==> src/rtl/cache_control.sv <==
// rtl/cache_control.sv - direct-mapped, write-back cache controller (compare / writeback / allocate)
module cache_control #(
    parameter int INDEX_W = 3,
    parameter int TAG_W   = 9
) (
    input  logic              clk,
    input  logic              rst_n,
    input  logic              mem_read,
    input  logic              mem_write,
    input  logic [15:0]       mem_address,
    input  logic [TAG_W-1:0]  tag_out,
    input  logic              pmem_resp,
    output logic              mem_resp,
    output logic              pmem_read,
    output logic              pmem_write,
    output logic              pmem_addr_sel,
    output logic              data_write,
    output logic              tag_write,
    output logic              data_sel
);

    localparam int SETS = 1 << INDEX_W;

    typedef enum logic [1:0] {
        S_COMPARE   = 2'd0,
        S_WRITEBACK = 2'd1,
        S_ALLOCATE  = 2'd2
    } state_t;

    state_t              r_state;
    logic [SETS-1:0]     r_valid;
    logic [SETS-1:0]     r_dirty;

    logic [INDEX_W-1:0]  w_index;
    logic [TAG_W-1:0]    w_tag;
    logic                w_req;
    logic                w_hit;
    logic                w_unused_offset;

    assign w_index         = mem_address[4 +: INDEX_W];
    assign w_tag           = mem_address[15 -: TAG_W];
    assign w_req           = mem_read | mem_write;
    assign w_hit           = (r_state == S_COMPARE) && r_valid[w_index] && (tag_out == w_tag);
    assign w_unused_offset = ^mem_address[3:0];

    always_ff @(posedge clk or negedge rst_n) begin
        if (!rst_n) begin
            r_state <= S_COMPARE;
            r_valid <= '0;
            r_dirty <= '0;
        end else begin
            case (r_state)
                S_COMPARE: begin
                    if (w_req) begin
                        if (w_hit) begin
                            if (mem_write)
                                r_dirty[w_index] <= 1'b1;
                        end else if (r_dirty[w_index]) begin
                            r_state <= S_WRITEBACK;
                        end else begin
                            r_state <= S_ALLOCATE;
                        end
                    end
                end
                S_WRITEBACK: begin
                    if (pmem_resp) begin
                        r_dirty[w_index] <= 1'b0;
                        r_state          <= S_ALLOCATE;
                    end
                end
                S_ALLOCATE: begin
                    // The fresh line is clean; a pending write dirties it on the retried hit.
                    if (pmem_resp) begin
                        r_valid[w_index] <= 1'b1;
                        r_dirty[w_index] <= 1'b0;
                        r_state          <= S_COMPARE;
                    end
                end
                default: r_state <= S_COMPARE;
            endcase
        end
    end

    always_comb begin
        mem_resp      = 1'b0;
        pmem_read     = 1'b0;
        pmem_write    = 1'b0;
        pmem_addr_sel = 1'b0;
        data_write    = 1'b0;
        tag_write     = 1'b0;
        data_sel      = 1'b0;
        if (rst_n) begin
            case (r_state)
                S_COMPARE: begin
                    if (w_req && w_hit) begin
                        mem_resp = 1'b1;
                        if (mem_write) begin
                            data_write = 1'b1;
                            data_sel   = 1'b1;
                        end
                    end
                end
                S_WRITEBACK: begin
                    pmem_write    = 1'b1;
                    pmem_addr_sel = 1'b1;
                end
                S_ALLOCATE: begin
                    pmem_read = 1'b1;
                    if (pmem_resp) begin
                        data_write = 1'b1;
                        tag_write  = 1'b1;
                    end
                end
                default: ;
            endcase
        end
    end

endmodule

==> config.mk <==
export PLATFORM = asap7
export DESIGN_NAME = cache_control
export DESIGN_NICKNAME = d
export VERILOG_FILES = /design/src/rtl/cache_control.sv
export SDC_FILE = /design/constraint.sdc
export NUM_CORES = 1
export LEC_CHECK = 0
export BUFFER_PORTS_ARGS = -buffer_cell BUFx4_ASAP7_75t_R
export CAP_MARGIN = 20
export CORE_MARGIN = 2
export CORE_UTILIZATION = 48
export CORNER = TC
export CTS_CLUSTER_SIZE = 14
export DETAILED_ROUTE_END_ITERATION = 7
export PLACE_DENSITY = 0.89
export SYNTH_ARGS = -nofsm -noshare
export SYNTH_HDL_FRONTEND = slang
export SYNTH_SLANG_ARGS = --single-unit
==> constraint.sdc <==
# times in ps, capacitances in fF
create_clock -name clk -period 255 [get_ports clk]
set_clock_uncertainty 10 [all_clocks]
set_input_delay 25.5 -clock clk [delete_from_list [all_inputs] [get_ports clk]]
set_output_delay 25.5 -clock clk [all_outputs]
set_load 1 [all_outputs]
==> asap7_excerpts/config.mk <==
# From asap7/config.mk (excerpt)
# A value set with ?= is a default, which the design's own settings replace.
export DONT_USE_CELLS          = *x1p*_ASAP7* *xp*_ASAP7*
export DONT_USE_CELLS          += SDF* ICG*
export MIN_ROUTING_LAYER       ?= M2
export MIN_CLK_ROUTING_LAYER   ?= M4
export MAX_ROUTING_LAYER       ?= M7
==> asap7_excerpts/tech.lef <==
# From asap7/lef/asap7_tech_1x_201209.lef (excerpt)
LAYER M2
  TYPE ROUTING ;
  DIRECTION HORIZONTAL ;
  WIDTH 0.018 ;
  PITCH 0.045 0.036 ;
END M2
LAYER M3
  TYPE ROUTING ;
  DIRECTION VERTICAL ;
  PITCH 0.036 ;
  WIDTH 0.018 ;
END M3
LAYER M4
  TYPE ROUTING ;
  DIRECTION HORIZONTAL ;
  PITCH 0.048 ;
  WIDTH 0.024 ;
END M4
LAYER M5
  TYPE ROUTING ;
  DIRECTION VERTICAL ;
  PITCH 0.048 ;
  WIDTH 0.024 ;
END M5
LAYER M6
  TYPE ROUTING ;
  DIRECTION HORIZONTAL ;
  PITCH 0.064 ;
  WIDTH 0.032 ;
END M6
LAYER M7
  TYPE ROUTING ;
  DIRECTION VERTICAL ;
  PITCH 0.064 ;
  WIDTH 0.032 ;
  TYPE ROUTING ;
  DIRECTION VERTICAL ;
END M7
# From asap7/lef/asap7sc7p5t_28_R_1x_220121a.lef (excerpt)
SITE asap7sc7p5t
  CLASS CORE ;
  SIZE 0.054 BY 0.270 ;
END asap7sc7p5t
==> asap7_excerpts/setRC.tcl <==
# From asap7/setRC.tcl (excerpt)
# kohm/um and fF/um, for estimates until the routed wires are extracted.
set_layer_rc -layer M2 -resistance 4.62311E-02 -capacitance 1.84542E-01
set_layer_rc -layer M3 -resistance 3.63251E-02 -capacitance 1.53955E-01
set_layer_rc -layer M4 -resistance 2.03083E-02 -capacitance 1.89434E-01
set_layer_rc -layer M5 -resistance 1.93005E-02 -capacitance 1.71593E-01
set_layer_rc -layer M6 -resistance 1.18619E-02 -capacitance 1.76146E-01
set_layer_rc -layer M7 -resistance 1.25311E-02 -capacitance 1.47030E-01
set_wire_rc -signal -resistance 3.23151E-02 -capacitance 1.73323E-01
set_wire_rc -clock -resistance 5.13971E-02 -capacitance 1.44549E-01
==> asap7_excerpts/cells.lib <==
/* An excerpt, not the whole library; the values are those that the flow read. It holds, for a
   selection of cell families, the type with the most total area after synthesis (run 1). Some cells
   of the worst setup path after synthesis (run 1) are included. Delay tables are given for some
   arcs of that path, cut to the rows and columns near its slews and loads. Of an arc's conditions,
   only those that set its delay on the path are kept. Units and nominal conditions, the same in
   each file, are given once. Other cells, attributes and tables are omitted. */
/* asap7/lib/NLDM/asap7sc7p5t_INVBUF_RVT_TT_nldm_220122.lib.gz */
library (asap7sc7p5t_INVBUF_RVT_TT_nldm_211120) {
  delay_model : table_lookup;
  capacitive_load_unit (1,ff);
  leakage_power_unit : "1pW";
  time_unit : "1ps";
  voltage_unit : "1V";
  input_threshold_pct_fall : 50;
  input_threshold_pct_rise : 50;
  nom_temperature : 25;
  nom_voltage : 0.7;
  output_threshold_pct_fall : 50;
  output_threshold_pct_rise : 50;
  slew_lower_threshold_pct_fall : 10;
  slew_lower_threshold_pct_rise : 10;
  slew_upper_threshold_pct_fall : 90;
  slew_upper_threshold_pct_rise : 90;
  operating_conditions (PVT_0P7V_25C) {
    process : 1;
    temperature : 25;
    voltage : 0.7;
  }
  lu_table_template (delay_template_7x7_x1) {
    variable_1 : input_net_transition;
    variable_2 : total_output_net_capacitance;
  }
  cell (BUFx2_ASAP7_75t_R) {
    area : 0.0729;
    pin (Y) {
      direction : output;
      function : "A";
      timing () {
        related_pin : "A";
        timing_sense : positive_unate;
        timing_type : combinational;
        cell_fall (delay_template_7x7_x1) {
          index_1 ("10, 20, 40");
          index_2 ("2.88, 5.76");
          values ( \
            "23.2247, 28.4881", \
            "26.8191, 32.0155", \
            "33.4216, 38.7057" \
          );
        }
      }
    }
    pin (A) {
      direction : input;
      capacitance : 0.534279;
    }
  }
  cell (BUFx6f_ASAP7_75t_R) {
    area : 0.1458;
    pin (Y) {
      direction : output;
      function : "A";
      timing () {
        related_pin : "A";
        timing_sense : positive_unate;
        timing_type : combinational;
        cell_fall (delay_template_7x7_x1) {
          index_1 ("5, 10, 20");
          index_2 ("2.88, 5.76");
          values ( \
            "15.8558, 18.1043", \
            "17.6858, 19.9362", \
            "21.2604, 23.4789" \
          );
        }
      }
    }
    pin (A) {
      direction : input;
      capacitance : 1.20287;
    }
  }
}
/* asap7/lib/NLDM/asap7sc7p5t_OA_RVT_TT_nldm_211120.lib.gz */
library (asap7sc7p5t_OA_RVT_TT_nldm_211120) {
  lu_table_template (delay_template_7x7_x1) {
    variable_1 : input_net_transition;
    variable_2 : total_output_net_capacitance;
  }
  cell (OA211x2_ASAP7_75t_R) {
    area : 0.11664;
    pin (Y) {
      direction : output;
      function : "(A1 * B * C) + (A2 * B * C)";
      timing () {
        related_pin : "C";
        timing_sense : positive_unate;
        timing_type : combinational;
        when : "(A1 * A2 * B)";
        cell_fall (delay_template_7x7_x1) {
          index_1 ("10, 20");
          index_2 ("1.44, 2.88");
          values ( \
            "38.6479, 42.7264", \
            "42.104, 46.1781" \
          );
        }
      }
    }
    pin (A1) {
      direction : input;
      capacitance : 0.488092;
    }
    pin (A2) {
      direction : input;
      capacitance : 0.516908;
    }
    pin (B) {
      direction : input;
      capacitance : 0.393812;
    }
    pin (C) {
      direction : input;
      capacitance : 0.404454;
    }
  }
  cell (OAI22x1_ASAP7_75t_R) {
    area : 0.1458;
    leakage_power () {
      value : 175.944;
    }
    pin (Y) {
      direction : output;
      function : "(!A1 * !A2) + (!B1 * !B2)";
      timing () {
        related_pin : "B1";
        timing_sense : negative_unate;
        timing_type : combinational;
        when : "(A1 * A2 * !B2)";
        cell_rise (delay_template_7x7_x1) {
          index_1 ("10, 20, 40");
          index_2 ("0.72, 1.44");
          values ( \
            "13.4976, 16.3431", \
            "16.0716, 18.9829", \
            "20.0724, 23.5159" \
          );
        }
      }
    }
    pin (A1) {
      direction : input;
      capacitance : 1.07027;
    }
    pin (A2) {
      direction : input;
      capacitance : 1.2082;
    }
    pin (B1) {
      direction : input;
      capacitance : 0.978748;
    }
    pin (B2) {
      direction : input;
      capacitance : 1.12179;
    }
  }
}
/* asap7/lib/NLDM/asap7sc7p5t_SEQ_RVT_TT_nldm_220123.lib */
library (asap7sc7p5t_SEQ_RVT_TT_nldm_220123) {
  lu_table_template (delay_template_7x7) {
    variable_1 : input_net_transition;
    variable_2 : total_output_net_capacitance;
  }
  cell (DFFASRHQNx1_ASAP7_75t_R) {
    area : 0.37908;
    leakage_power () {
      value : 288.555;
    }
    pin (QN) {
      direction : output;
      function : "IQN";
      timing () {
        related_pin : "CLK";
        timing_sense : non_unate;
        timing_type : rising_edge;
        cell_fall (delay_template_7x7) {
          index_1 ("5, 10, 20");
          index_2 ("0.72, 1.44");
          values ( \
            "52.3163, 58.133", \
            "54.0278, 59.8579", \
            "57.3852, 63.2169" \
          );
        }
      }
    }
    pin (CLK) {
      direction : input;
      capacitance : 0.462899;
    }
    pin (D) {
      direction : input;
      capacitance : 0.561679;
    }
    pin (RESETN) {
      direction : input;
      capacitance : 0.73979;
    }
    pin (SETN) {
      direction : input;
      capacitance : 1.07945;
    }
    ff (IQN,IQNN) {
      clear : "!SETN";
      clocked_on : "CLK";
      next_state : "!D";
      preset : "!RESETN";
    }
  }
}
/* asap7/lib/NLDM/asap7sc7p5t_SIMPLE_RVT_TT_nldm_211120.lib.gz */
library (asap7sc7p5t_SIMPLE_RVT_TT_nldm_211120) {
  lu_table_template (delay_template_7x7_x1) {
    variable_1 : input_net_transition;
    variable_2 : total_output_net_capacitance;
  }
  cell (AND2x2_ASAP7_75t_R) {
    area : 0.08748;
    pin (Y) {
      direction : output;
      function : "(A * B)";
      timing () {
        related_pin : "B";
        timing_sense : positive_unate;
        timing_type : combinational;
        cell_fall (delay_template_7x7_x1) {
          index_1 ("20, 40, 80");
          index_2 ("1.44, 2.88");
          values ( \
            "24.3725, 27.4639", \
            "30.8326, 34.0313", \
            "39.9316, 43.3393" \
          );
        }
      }
    }
    pin (A) {
      direction : input;
      capacitance : 0.483326;
    }
    pin (B) {
      direction : input;
      capacitance : 0.526322;
    }
  }
  cell (XNOR2x2_ASAP7_75t_R) {
    area : 0.16038;
    leakage_power () {
      value : 236.537;
    }
    pin (Y) {
      direction : output;
      function : "(A * B) + (!A * !B)";
    }
    pin (A) {
      direction : input;
      capacitance : 0.972655;
    }
    pin (B) {
      direction : input;
      capacitance : 0.940348;
    }
  }
}
* Word level (Yosys, flattened, before mapping) *
Index checks and enable logic that the tools add are counted.

cells by class
  reductions and logical operators = 10
  $lt $le $gt $ge = 2
  muxes and demuxes = 33
  bitwise gates (word level) = 5
  equal/unequal tests = 10

operators with widths
  cell                  count
  $mux W8               4
  $mux W1               18
  $or A8 B8 Y8          2
  $pmux W8 S2           1
  $ne A2 B2 Y1 const B  6
  $mux W2               5
  $eq A9 B9 Y1          1
  $and A8 B8 Y8         1
  $not A8 Y8            1
  $bmux W1 S3           2
  $pmux W2 S3           1
  $reduce_and A5 Y1     1
  $logic_and A1 B1 Y1   4
  $lt A3 B4 Y1 const B  1
  $reduce_and A4 Y1     1
  $demux W1 S3          1
  $ge A3 B1 Y1 const B  1
  $eq A2 B1 Y1 const B  1
  $eq A2 B2 Y1 const B  1
  $logic_not A2 Y1      1
  $ne A2 B1 Y1 const B  1
  $pmux W1 S2           1
  $reduce_and A2 Y1     1
  $reduce_bool A2 Y1    1
  2 further kinds       2

word-level totals
  logic and storage cells = 63
  output and inout port bits = 7
  flip-flop bits (word level) = 18
  input bits = 30

* Longest topological paths before layout *
Gate-level depths: netlist (run 1).

  depth after elaboration = 9
  depth in mapped cells = 8
  mapped depth without buffers = 6

* Least setup slack after synthesis (run 1) *
Ideal clock, no wire load.

  path type = reg-to-reg
  start = reg r_state[1]
  end = reg r_dirty[3]
  buffers on the path = 2
  data arrival time = 226.6 ps
  data required time = 217.4 ps
  path slack = -9.2 ps
  cell stages (with the launch flop) = 8
  setup time = 27.6 ps
  period minus slack after synthesis = 264.2 ps
  path through = DFFASRHQNx1 BUFx2 AND2x2 AND4x1 OA211x2 BUFx6f OA211x2 OAI22x1

between the ends
  word-level cells in the longest chain between the ends = 5
  elaborated cells on any way between the ends = 13
  classes of those cells = eq/ne: 6; mux: 1; reduce/logical: 6

RTL lines
  what                              RTL line  source
  start, declared                   30        state_t r_state;
  start signal, assigned            48        r_state <= S_COMPARE;
  start signal, assigned            59        r_state <= S_WRITEBACK;
  start signal, assigned            61        r_state <= S_ALLOCATE;
  $logic_not A2 Y1                  43, 52
  $logic_and A1 B1 Y1 (2 in a row)  43        assign w_hit = (r_state == S_COMPARE) && r_valid[w_index] && (tag_out == w_tag);
  $ne A2 B2 Y1 (no line)            n/a
  $reduce_and A5 Y1 (no line)       n/a
  end signal, assigned              50        r_dirty <= '0;
  end signal, assigned by index     57        r_dirty[w_index] <= 1'b1;
  end signal, assigned by index     67        r_dirty[w_index] <= 1'b0;
  end, declared                     32        logic [SETS-1:0] r_dirty;

Several ways; a longest one is shown, not always the timed one.
A chain may end at the register's enable or synchronous reset.

* Final worst setup path (run 1) *
  start = reg r_valid[3]
  end = out mem_resp

between the ends
  word-level cells in the longest chain between the ends = 8

RTL lines
  what                              RTL line  source
  start, declared                   31        logic [SETS-1:0] r_valid;
  start signal, assigned            49        r_valid <= '0;
  start signal, assigned by index   74        r_valid[w_index] <= 1'b1;
  $bmux W1 S3                       43
  $mux W1 (not written as such)     43
  $logic_and A1 B1 Y1 (2 in a row)  43
  $logic_and A1 B1 Y1               95        if (w_req && w_hit) begin
  $mux W1                           95
  $mux W1                           93        case (r_state)
  $mux W1                           92        if (rst_n) begin
  end, declared                     13        output logic mem_resp,

Every way passes these cells. The select of a mux whose other input is x is not followed.

* Cells and area after synthesis (run 1), for the excerpt's cell types *
cells by type
  cell type         count  total area (sq um)
  DFFASRHQNx1       18     6.823
  OAI22x1           10     1.458
  XNOR2x2           9      1.443
  OA211x2           8      0.933
  AND2x2            7      0.612
  BUFx6f            2      0.292
  BUFx2             3      0.219
  other types (22)  70     6.678
  total             127    18.458

* Worst setup path after synthesis (run 1), arc by arc *
Ideal clock, no wire load.

launch
  path type = reg-to-reg
  clock arrival at the launching flip-flop = 0.0 ps

arcs
  cell type    arc        edges         slew at the input (ps)  output load (fF)  cell delay (ps)  output arrival (ps)
  DFFASRHQNx1  CLK to QN  rise to fall  0.0                     0.53              49.1             49.1
  BUFx2        A to Y     fall to fall  19.5                    5.32              31.1             80.2
  AND2x2       B to Y     fall to fall  22.3                    1.10              24.4             104.5
  AND4x1       A to Y     fall to fall  10.0                    0.96              16.8             121.3
  OA211x2      C to Y     fall to fall  10.1                    1.20              38.0             159.3
  BUFx6f       A to Y     fall to fall  14.8                    5.60              21.5             180.8
  OA211x2      A1 to Y    fall to fall  11.1                    0.98              31.9             212.7
  OAI22x1      B1 to Y    fall to rise  14.0                    0.56              13.9             226.6

end of the path
  data arrival time = 226.6 ps
  data required time = 217.4 ps
  path slack = -9.2 ps

==> key figures, run 1 <==
Synth
  • Synth Register Bits: 18
  • Sequential area share after synthesis: between 30 and 40%
  • Top FF cell, synth: DFFASRHQNx1
  • Synth warnings: 1
  • Most frequent cell after synthesis: DFFASRHQNx1
  • Yosys top cell area share: roughly 37%
  • Synth cell types: 29
  • Ys async rst share: between 90% and 100%
  • Most frequent cells after synthesis: DFFASRHQNx1, INVx1, OAI21x1, OAI22x1, XNOR2x2
  • Top cells by area, synth: DFFASRHQNx1, OAI22x1, XNOR2x2
  • Synth Area per Inst: around 0.15 µm²
  • Mapped Cells: between 100 and 150
  • Cell taking the most area after synthesis: DFFASRHQNx1
  • Mapped cell area: roughly 18 µm²

Power and ir drop
  • Clock Power Share: ~16%
  • P_leak: about 0.024 µW
  • Switching part of the total: 34.7%
  • NetSw: 117 µW
  • Pwr per Cell Area: ~13,000 nW/µm²
  • Pint: 219 µW
  • Sequential fraction of design power: 37.0%
  • Worst vdd ir: just under 0.004 V
  • Logic pwr share: a little under half

Timing
  • Final Hold Viols: 0
  • Setup-failing EPs final: 14
  • Max_slew headroom: around 76%
  • Hold_ws: 1.48 ps
  • Minimum clock period: roughly 300 ps
  • F_max: 3.35 GHz
  • RSZ-0062 raised after global routing: true
  • Slew Viols, Final: 0
  • Final Worst Setup Slack: -43.5 ps
  • Setup TNS: -262 ps
  • Tcrit/Tclk final: 117%
  • Slew @ Worst Pin: 78.0 ps

Critical path
  • CP Data Required Time: approximately 220 ps
  • Worst EP arrival: 263 ps
  • Worst-path fanout max: 3
  • Register-to-register setup slack: -21 ps
  • Setup crit start kind: register
  • Worst Setup End Kind: primary output
  • WS Path Type: register to primary output

Clock network
  • Total CTS buffers: 3
  • Worst-Skew Late Latency: roughly 46 ps
  • CTS H-tree lvls: 1
  • Sink Count: 18
  • CTS tree: built
  • Clock buffer depth: 2
  • Reg clk slew, reported paths: roughly 33 ps
  • Clock root buffer: BUFx2

Place
  • Area after DPL: about 25 µm²
  • Port bufs: 32
  • DP Cell Count: 237
  • Routability cong.: between 0.4 and 0.5
  • Detailed placement HPWL: ~350 µm
  • Post-place setup slack: -15.1 ps

Min path
  • HP Class: input pin to asynchronous set/reset pin

GRT
  • Largest net degree at the start of global routing: 19
  • Tot GR Track Use: around 5.2%
  • Number of global-route vias before repair: around 1,500
  • First-pass GRT wire length: 696 µm
  • Remaining Overflow, GRT: 0

Finish
  • Area growth, synth to finish: 45.1%
  • # nets final: 236
  • N_diodes: 0
  • Fillers: roughly 160
  • Share of layout cells above drive strength 1: 52.2%
  • Multi-input gate area in the final layout: between 10 and 15 µm²
  • Register area: 6.82 µm²
  • Final instance area: about 27 µm²
  • Post-route insts no fill: ~250

Floorplanning
  • Ports: 37
  • Core outline area: about 36 µm²
  • Die width: roughly 10 µm
  • Initial Utilization: 50.9%
  • Die Ht: roughly 10 µm
  • Die area: between 100 and 150 µm²
  • # rows: 22

Drt
  • DR pass1 iterations: 3
  • Post-route ant nets: 0
  • M3 wire length: approximately 220 µm
  • Vias per inst: 6.17
  • M2 WL: between 100 and 150 µm
  • DR DRC count: 0
  • Final WL: 433 µm
  • Avg WL per Cell: 1.74 µm
  • Via count: 1,537
  • Initial DRC count: 20
  • M4 wire length: 56 µm

Run
  • Max_cap viols: 0

Status
  • Failing checks: setup timing
  • Status: finished with violations
## per-stage QoR
stage	utilization (%)	total power [µW]
final	73.9	336
after global routing	73.9	346
after CTS	72.4	331
after detailed placement	69.3	271
after global placement	69.3	266
after floorplan	-	230
## worst paths after layout
| check | startpoint | to | cells after the start |
|---|---|---|---|
| max | r_valid[3] | mem_resp | 6 |
| max reg2reg | r_valid[3] | r_state[0] | 9 |
| min reg2reg | r_dirty[2] | r_dirty[2] | 1 |
| max in group asynchronous | rst_n | r_state[1] | 2 |
| min in group clk | mem_write | r_dirty[2] | 3 |
| min | rst_n | r_valid[2] | 2 |
## power groups by stage
stage,clock network [µW],registers [µW],logic (µW)
finish,52.0,124,160
global route,54.2,125,167
global placement,0,126,140
floorplan,0,125,105
detailed placement,0,126,144
CTS,52.0,124,155
## state kept, by name, summed over array words and instances (netlist names)
| register | flops |
|---|---|
| r_valid | 8 |
| r_state | 2 |
| r_dirty | 8 |
## cell families (layout without fill, tap and decap cells)
group	count (synthesis)	count (layout)	synth area share, %
AOI/OAI and AO/OA	44	44	28.5
and+or+nand+nor	36	36	18.1
DFF	18	18	37.0
buffers and inverters	18	79	7.50
xor gates and xnor gates	10	10	8.69
other	1	18	0.237
## critical path, stage by stage, from the launching register on
cell and delay [ps]:
DFFASRHQNx1 68, AND2x4 23, AOI21x1 7, AO32x1 35, OA21x2 28, OA211x2 37, BUFx6f 18
## final cells by class
type	count	share of cell area, %
multi-input cells	90	38.8
clock buffers	4	1.47
well taps	44	4.79
tie cells	18	2.94
repair buffers	64	24.5
flip-flops and latches	18	25.5
inverters	11	2.07
## routing by layer
layer / vias to the layer above / global-route usage, % / part of all wire (%)
M1: 588 / - / -
M2: 831 / 10.1 / 31
M3: 97 / 11.1 / 52
M4: 19 / 2.31 / 13
M5: 2 / 1.92 / 4.4
M6: 0 / 0 / 0
M7: - / 0 / 0
## placed cells by master (no fill, tap or decap)
cell type / Yosys / final
OR3x1: 6 / 6
INVx2: 0 / 2
AO22x1: 1 / 1
OR2x2: 2 / 2
AND3x1: 4 / 3
NOR2x1: 4 / 4
DFFASRHQNx1: 18 / 18
OA21x2: 6 / 6
AND4x1: 3 / 3
OA211x2: 8 / 8
BUFx8: 0 / 1
AND2x2: 7 / 6
OAI21x1: 10 / 10
OR4x1: 2 / 2
TIEHIx1: 1 / 18
XNOR2x2: 9 / 9
XOR2x2: 1 / 1
BUFx3: 1 / 24
AND3x4: 0 / 1
BUFx4f: 0 / 3
INVx1: 10 / 8
AO21x1: 4 / 4
OAI22x1: 10 / 10
BUFx6f: 2 / 9
AOI21x1: 2 / 2
NAND2x2: 1 / 1
BUFx4: 0 / 26
INVx4: 1 / 1
NAND2x1: 6 / 6
BUFx2: 3 / 5
AO221x1: 1 / 1
AND2x4: 1 / 2
AO32x1: 2 / 2
## timing repair
| action | 4_1_cts | 5_1_grt |
|---|---|---|
| gates resized for setup | 11 | 11 |
| hold buffers | 2 | 0 |
| pin swaps | 7 | 9 |
| endpoints found under the setup margin | 13 | 15 |
| hold endpoints to repair | 19 | 0 |
| setup buffers | 4 | 3 |
Note: power is estimated with default switching activity, not from simulation.
==> run 2: changes to the inputs <==
--- a/config.mk
+++ b/config.mk
@@ -10,7 +10,9 @@
 export CORE_MARGIN = 2
-export CORE_UTILIZATION = 48
+export CORE_UTILIZATION = 50
 export CORNER = TC
+export CTS_BUF_LIST = BUFx2_ASAP7_75t_R
 export CTS_CLUSTER_SIZE = 14
 export DETAILED_ROUTE_END_ITERATION = 7
-export PLACE_DENSITY = 0.89
+export GPL_TIMING_DRIVEN = 0
+export PLACE_DENSITY = 0.92
 export SYNTH_ARGS = -nofsm -noshare
==> constraint.sdc (replaced) <==
# times in ps, capacitances in fF
create_clock -name clk -period 255 [get_ports clk]
set_clock_uncertainty 10 [all_clocks]
set_input_delay 51 -clock clk [delete_from_list [all_inputs] [get_ports clk]]
set_output_delay 51 -clock clk [all_outputs]
set_load 1 [all_outputs]
==> run 2 against run 1 <==
Wire length grew 5.3%. Combinational power is 16% higher. Critical path type unchanged. Die area shrank 2.5%. Fmax shrank 10%. The run still ends with setup timing unresolved. Non-clock buffer count decreased by 10.
==> key figures, run 2 (synthesis gave the netlist of run 1 again) <==
Status
  • Status: finished with violations
  • Failing checks: setup timing

Finish
  • Fillers: around 160
  • Core Util, Final: between 70% and 80%
  • N_diodes: 0
  • Commonest non-fill, non-tap cell in the layout: BUFx4
  • Share of layout cells above drive strength 1: roughly half
  • Most frequent cells in the layout: BUFx4, DFFASRHQNx1, TIEHIx1, BUFx3
  • # nets final: about 230
  • Post-route insts no fill: around 240
  • Regs by FF count: r_dirty x8, r_valid x8, r_state x2
  • Area growth, synth to finish: 40.3%

Drt
  • DR DRC count: 0
  • Final WL: about 460 µm
  • M4 wire length: approximately 48 µm
  • Initial DRC count: 24
  • Post-route ant nets: 0
  • Via count: about 1,500
  • DR pass1 iterations: 2
  • M2 WL: ~160 µm
  • M3 wire length: around 230 µm
  • Vias per inst: around 6.5
  • Avg WL per Cell: ~1.9 µm

Power and ir drop
  • Sequential fraction of design power: between 30% and 40%
  • Pint: between 200 and 250 µW
  • Pwr per Cell Area: about 14,000 nW/µm²
  • Worst vdd ir: 0.00356 V
  • P_leak: ~0.023 µW
  • Switching part of the total: a little over a third
  • Final total power: approximately 350 µW
  • Clock Power Share: 11.5%
  • NetSw: approximately 120 µW
  • Logic pwr share: a little over half

Critical path
  • Worst EP arrival: ~270 ps
  • WS Path Type: register to primary output
  • Setup crit start kind: register
  • CP Data Required Time: roughly 190 ps
  • Worst R2R Path Depth: 8
  • Worst Setup End Kind: primary output
  • Worst-path fanout max: 3
  • Critical Path Start: r_state[0]
  • Reg-to-Reg Start: r_state[0]

Min path
  • Hold_sp: pmem_resp
  • HP Class: input pin to register
  • Hold Path Depth: 3

Floorplanning
  • # rows: 21
  • Initial Utilization: ~54%
  • Ports: 37
  • Die area: a little over 100 µm²
  • Die Ht: 10.1 µm
  • Die width: slightly above 10 µm
  • Core outline area: between 30 and 40 µm²

Clock network
  • CTS H-tree lvls: 1
  • Sink Count: 18
  • Total CTS buffers: 3
  • Clock buffer depth: 2
  • Reg clk slew, reported paths: approximately 33 ps
  • Clock root buffer: BUFx2
  • Worst-Skew Late Latency: ~46 ps
  • CTS tree: built

Timing
  • Max_slew headroom: about 75%
  • Setup-failing EPs final: 17
  • Minimum clock period: between 300 and 400 ps
  • Slew Viols, Final: 0
  • Tcrit/Tclk final: 130%
  • Final Worst Setup Slack: -77.7 ps
  • Slew @ Worst Pin: approximately 78 ps
  • F_max: between 3 and 4 GHz
  • RSZ-0062 raised after global routing: true
  • Final Hold Viols: 0

Run
  • Max_cap viols: 0

Place
  • Routability cong.: 0.497
  • Port bufs: 31
  • Detailed placement HPWL: between 300 and 400 µm
  • DP Cell Count: around 220

GRT
  • First-pass GRT wire length: ~720 µm
  • Tot GR Track Use: under 10%
  • Number of global-route vias before repair: 1,461
  • Largest net degree at the start of global routing: 19
  • Remaining Overflow, GRT: 0
## run 2: through the flow
step / setup WS, ps / TNS, ps / instance area [µm²] / hold slack, ps
floorplan: -14.4 / -62.0 / 19.3 / 19.8
global route: -80.7 / -700 / 25.9 / 22.0
detailed placement: -68.4 / -502 / 23.7 / 46.0
finish: -77.7 / -649 / 25.9 / 22.0
global placement: -66.6 / -496 / 23.7 / 45.0
CTS: -77.5 / -575 / 25.2 / 19.9
## run 2: what timing repair did
action                                  CTS  global route
resized for setup                        16             4
hold endpoints to repair                 18             0
setup buffers                            11             6
pin swaps                                 9             2
endpoints found under the setup margin   15            16
hold buffers                              1             0
## run 2: per-layer routing
metal,global-route usage [%],part of all wire (%),up-vias
M7,0,0,-
M6,0,0,0
M5,2.03,3.7,0
M4,2.29,11,16
M3,11.4,51,100
M2,10.9,35,846
M1,-,-,568
## run 2: worst max-delay path, stage by stage, from the launching register on
cell and delay (ps):
DFFASRHQNx1 73, BUFx3 26, AND2x4 19, AND4x1 33
OA21x2 28, OA211x2 29, BUFx6f 16
## run 2: area by class of cell
class	count	area, µm²	share of cell area, %
inverters	11	0.598	2.31
repair buffers	48	4.96	19.1
plain buffers	6	0.787	3.04
multi-input cells	90	10.4	40.3
clock inverters	1	0.0583	0.225
clock buffers	3	0.219	0.845
well taps	42	1.22	4.73
flip-flops and latches	18	6.82	26.4
tie cells	18	0.787	3.04
## run 2: path summary, 6_finish.rpt
check / to / slack (ps)
worst max-delay path: mem_resp / -78
worst min-delay path: r_state[1] / 22
worst max register to register: r_dirty[3] / -45
min in group asynchronous: r_state[0] / 25
max in group asynchronous: r_dirty[0] / 183
worst min register to register: r_valid[6] / 45
## run 2: power by group through the flow
stage	combinational (µW)	clock, µW	sequential (µW)
after floorplan	105	0	125
after global placement	133	0	127
after detailed placement	136	0	128
after CTS	170	40.9	124
after global routing	192	42.2	125
final	185	40.3	124
==> run 3: changes to the inputs <==
==> constraint.sdc (replaced) <==
# times in ps, capacitances in fF
create_clock -name clk -period 255 [get_ports clk]
set_clock_uncertainty 10 [all_clocks]
set_input_delay 0 -clock clk [delete_from_list [all_inputs] [get_ports clk]]
set_output_delay 0 -clock clk [all_outputs]
set_load 1 [all_outputs]
==> run 3 against run 2 <==
The flow still finishes with violations (setup timing). Critical path depth did not move. Via count down 2.7%. Register-to-register slack improved by 20 ps. Combinational power down 17%. Worst hold slack worse by 19 ps. Wire length down 2.2%. Count of clock-buffer cells in the layout unchanged. Final area decreased by 2.3%. Fmax increased by 19%. Global-route usage is essentially flat. Non-clock buffer count shrank 1. Clock power is 1% higher. Critical endpoint unchanged. Highest routed layer unchanged.
==> key figures, run 3 (synthesis gave the netlist of run 1 again) <==
Status
  • Status: finished with violations
  • Failing checks: setup timing

Finish
  • N_diodes: 0
  • Most frequent cells in the layout: BUFx4, DFFASRHQNx1, TIEHIx1, BUFx2
  • Share of layout cells above drive strength 1: 48.5%
  • Commonest non-fill, non-tap cell in the layout: BUFx4
  • Regs by FF count: r_dirty x8, r_valid x8, r_state x2
  • Final instance area: roughly 25 µm²
  • Area growth, synth to finish: 37.1%
  • # nets final: 225

Clock network
  • Total CTS buffers: 3
  • CTS H-tree lvls: 1
  • CTS tree: built
  • Reg clk slew, reported paths: ~35 ps
  • Clock root buffer: BUFx2
  • Sink Count: 18
  • Worst-Skew Late Latency: between 40 and 50 ps
  • Clock buffer depth: 2

Place
  • Routability cong.: 0.487
  • Detailed placement HPWL: 335 µm
  • Post-place setup slack: -14.2 ps
  • Area after DPL: ~24 µm²
  • Port bufs: 31

Critical path
  • Worst Setup End Kind: primary output
  • CP Data Required Time: 245 ps
  • Crit path cell chain: AND2x2 > AOI21x1 > AO32x1 > OA21x2 > OA211x2 > BUFx6f
  • Worst-path fanout max: 3
  • CP peak stage delay: between 60 and 70 ps
  • Setup crit start kind: register
  • WS Path Type: register to primary output
  • Critical path's slowest cell: DFFASRHQNx1
  • Worst EP arrival: about 270 ps

Timing
  • Max_slew headroom: 75.4%
  • Setup-failing EPs final: 11
  • Minimum clock period: roughly 280 ps
  • Slew Viols, Final: 0
  • Setup TNS: -213 ps
  • Final Worst Setup Slack: -24.7 ps
  • Tcrit/Tclk final: 110%
  • F_max: roughly 3.6 GHz
  • Final Hold Viols: 0
  • RSZ-0062 raised after global routing: true
  • Hold_ws: between 2 and 3 ps
  • Slew @ Worst Pin: about 79 ps

Power and ir drop
  • Pwr per Cell Area: 12,600 nW/µm²
  • Worst vdd ir: 0.00335 V
  • Final total power: 319 µW
  • P_leak: between 0.02 and 0.025 µW

Drt
  • Final WL: approximately 450 µm
  • M3 wire length: ~220 µm
  • M2 WL: 145 µm
  • Vias per inst: 6.31
  • DR DRC count: 0
  • Post-route ant nets: 0
  • Initial DRC count: 28
  • Via count: approximately 1,500
  • Avg WL per Cell: ~1.9 µm
  • DR pass1 iterations: 2
  • M4 wire length: between 60 and 70 µm

Min path
  • HP Class: input pin to register

Floorplanning
  • Ports: 37
  • Die area: slightly above 100 µm²
  • Die Ht: ~10 µm
  • Core outline area: 34.0 µm²
  • # rows: 21
  • Initial Utilization: 54.3%
  • Die width: 10.1 µm

GRT
  • Largest net degree at the start of global routing: 19
  • Number of global-route vias before repair: between 1,000 and 1,500
  • Remaining Overflow, GRT: 0
  • Tot GR Track Use: 5.44%
  • First-pass GRT wire length: 693 µm

Run
  • Max_cap viols: 0
## run 3: cell count changes in the layout (fill, tap and decap cells not counted), moves of 2 or more
cell / change
BUFx2: +8
BUFx3: -8
BUFx4: +2
BUFx6f: -3
INVx1: +2
## run 3: worst paths after layout
| kind | startpoint | to | slack, ps | cells after the start |
|---|---|---|---|---|
| min in group asynchronous | rst_n | r_dirty[5] | 5 | 4 |
| min reg2reg | r_valid[5] | r_valid[5] | 44 | 1 |
| max in group asynchronous | rst_n | r_dirty[6] | 202 | 4 |
| max reg2reg | r_valid[5] | r_dirty[0] | -24 | 7 |
| min | mem_address[5] | r_dirty[1] | 3 | 5 |
| max | r_valid[5] | mem_resp | -25 | 6 |
## run 3: repair_timing
| action | 4_1_cts | 5_1_grt |
|---|---|---|
| gates resized for setup | 10 | 3 |
| setup buffers | 4 | 1 |
| setup endpoints to repair | 11 | 13 |
| pin swaps | 7 | 5 |
| hold buffers | 10 | 1 |
| gates cloned | 1 | 0 |
| endpoints found under the hold margin | 36 | 1 |
## run 3: through the flow
| stage | cells | utilization (%) |
|---|---|---|
| after CTS | 235 | 74.0 |
| after global placement | 217 | 69.6 |
| after floorplan | 144 | - |
| final | 236 | 74.5 |
| after detailed placement | 217 | 69.6 |
| after global routing | 236 | 74.5 |
## run 3: worst max-delay path, delay by kind of cell, from the launching register on
| family | cells | cell delay, ps |
|---|---|---|
| AND/OR/NAND/NOR | 1 | 25 |
| buffers and inverters | 1 | 18 |
| flip-flops | 1 | 69 |
| AO/OA/AOI/OAI | 4 | 109 |
## run 3: layer usage
metal	up-vias	global-route usage, %	part of all wire [%]
M1	566	-	-
M2	796	10.2	33
M3	108	11.1	49
M4	18	3.26	14
M5	0	1.99	3.4
M6	0	0	0
M7	-	0	0
## run 3: report_power, final
part	internal, µW	switching [µW]	total [µW]
combinational	85.3	67.5	153
sequential	104	21.1	125
clock	13.2	27.7	40.9
## run 3: layout make-up
type | count | area [µm²]
multi-input cells | 90 | 10.3
tie cells | 18 | 0.787
clock buffers | 3 | 0.219
flip-flops and latches | 18 | 6.82
clock inverters | 1 | 0.0583
fillers | 168 | 8.68
plain buffers | 6 | 0.758
inverters | 11 | 0.539
well taps | 42 | 1.22
repair buffers | 47 | 4.64
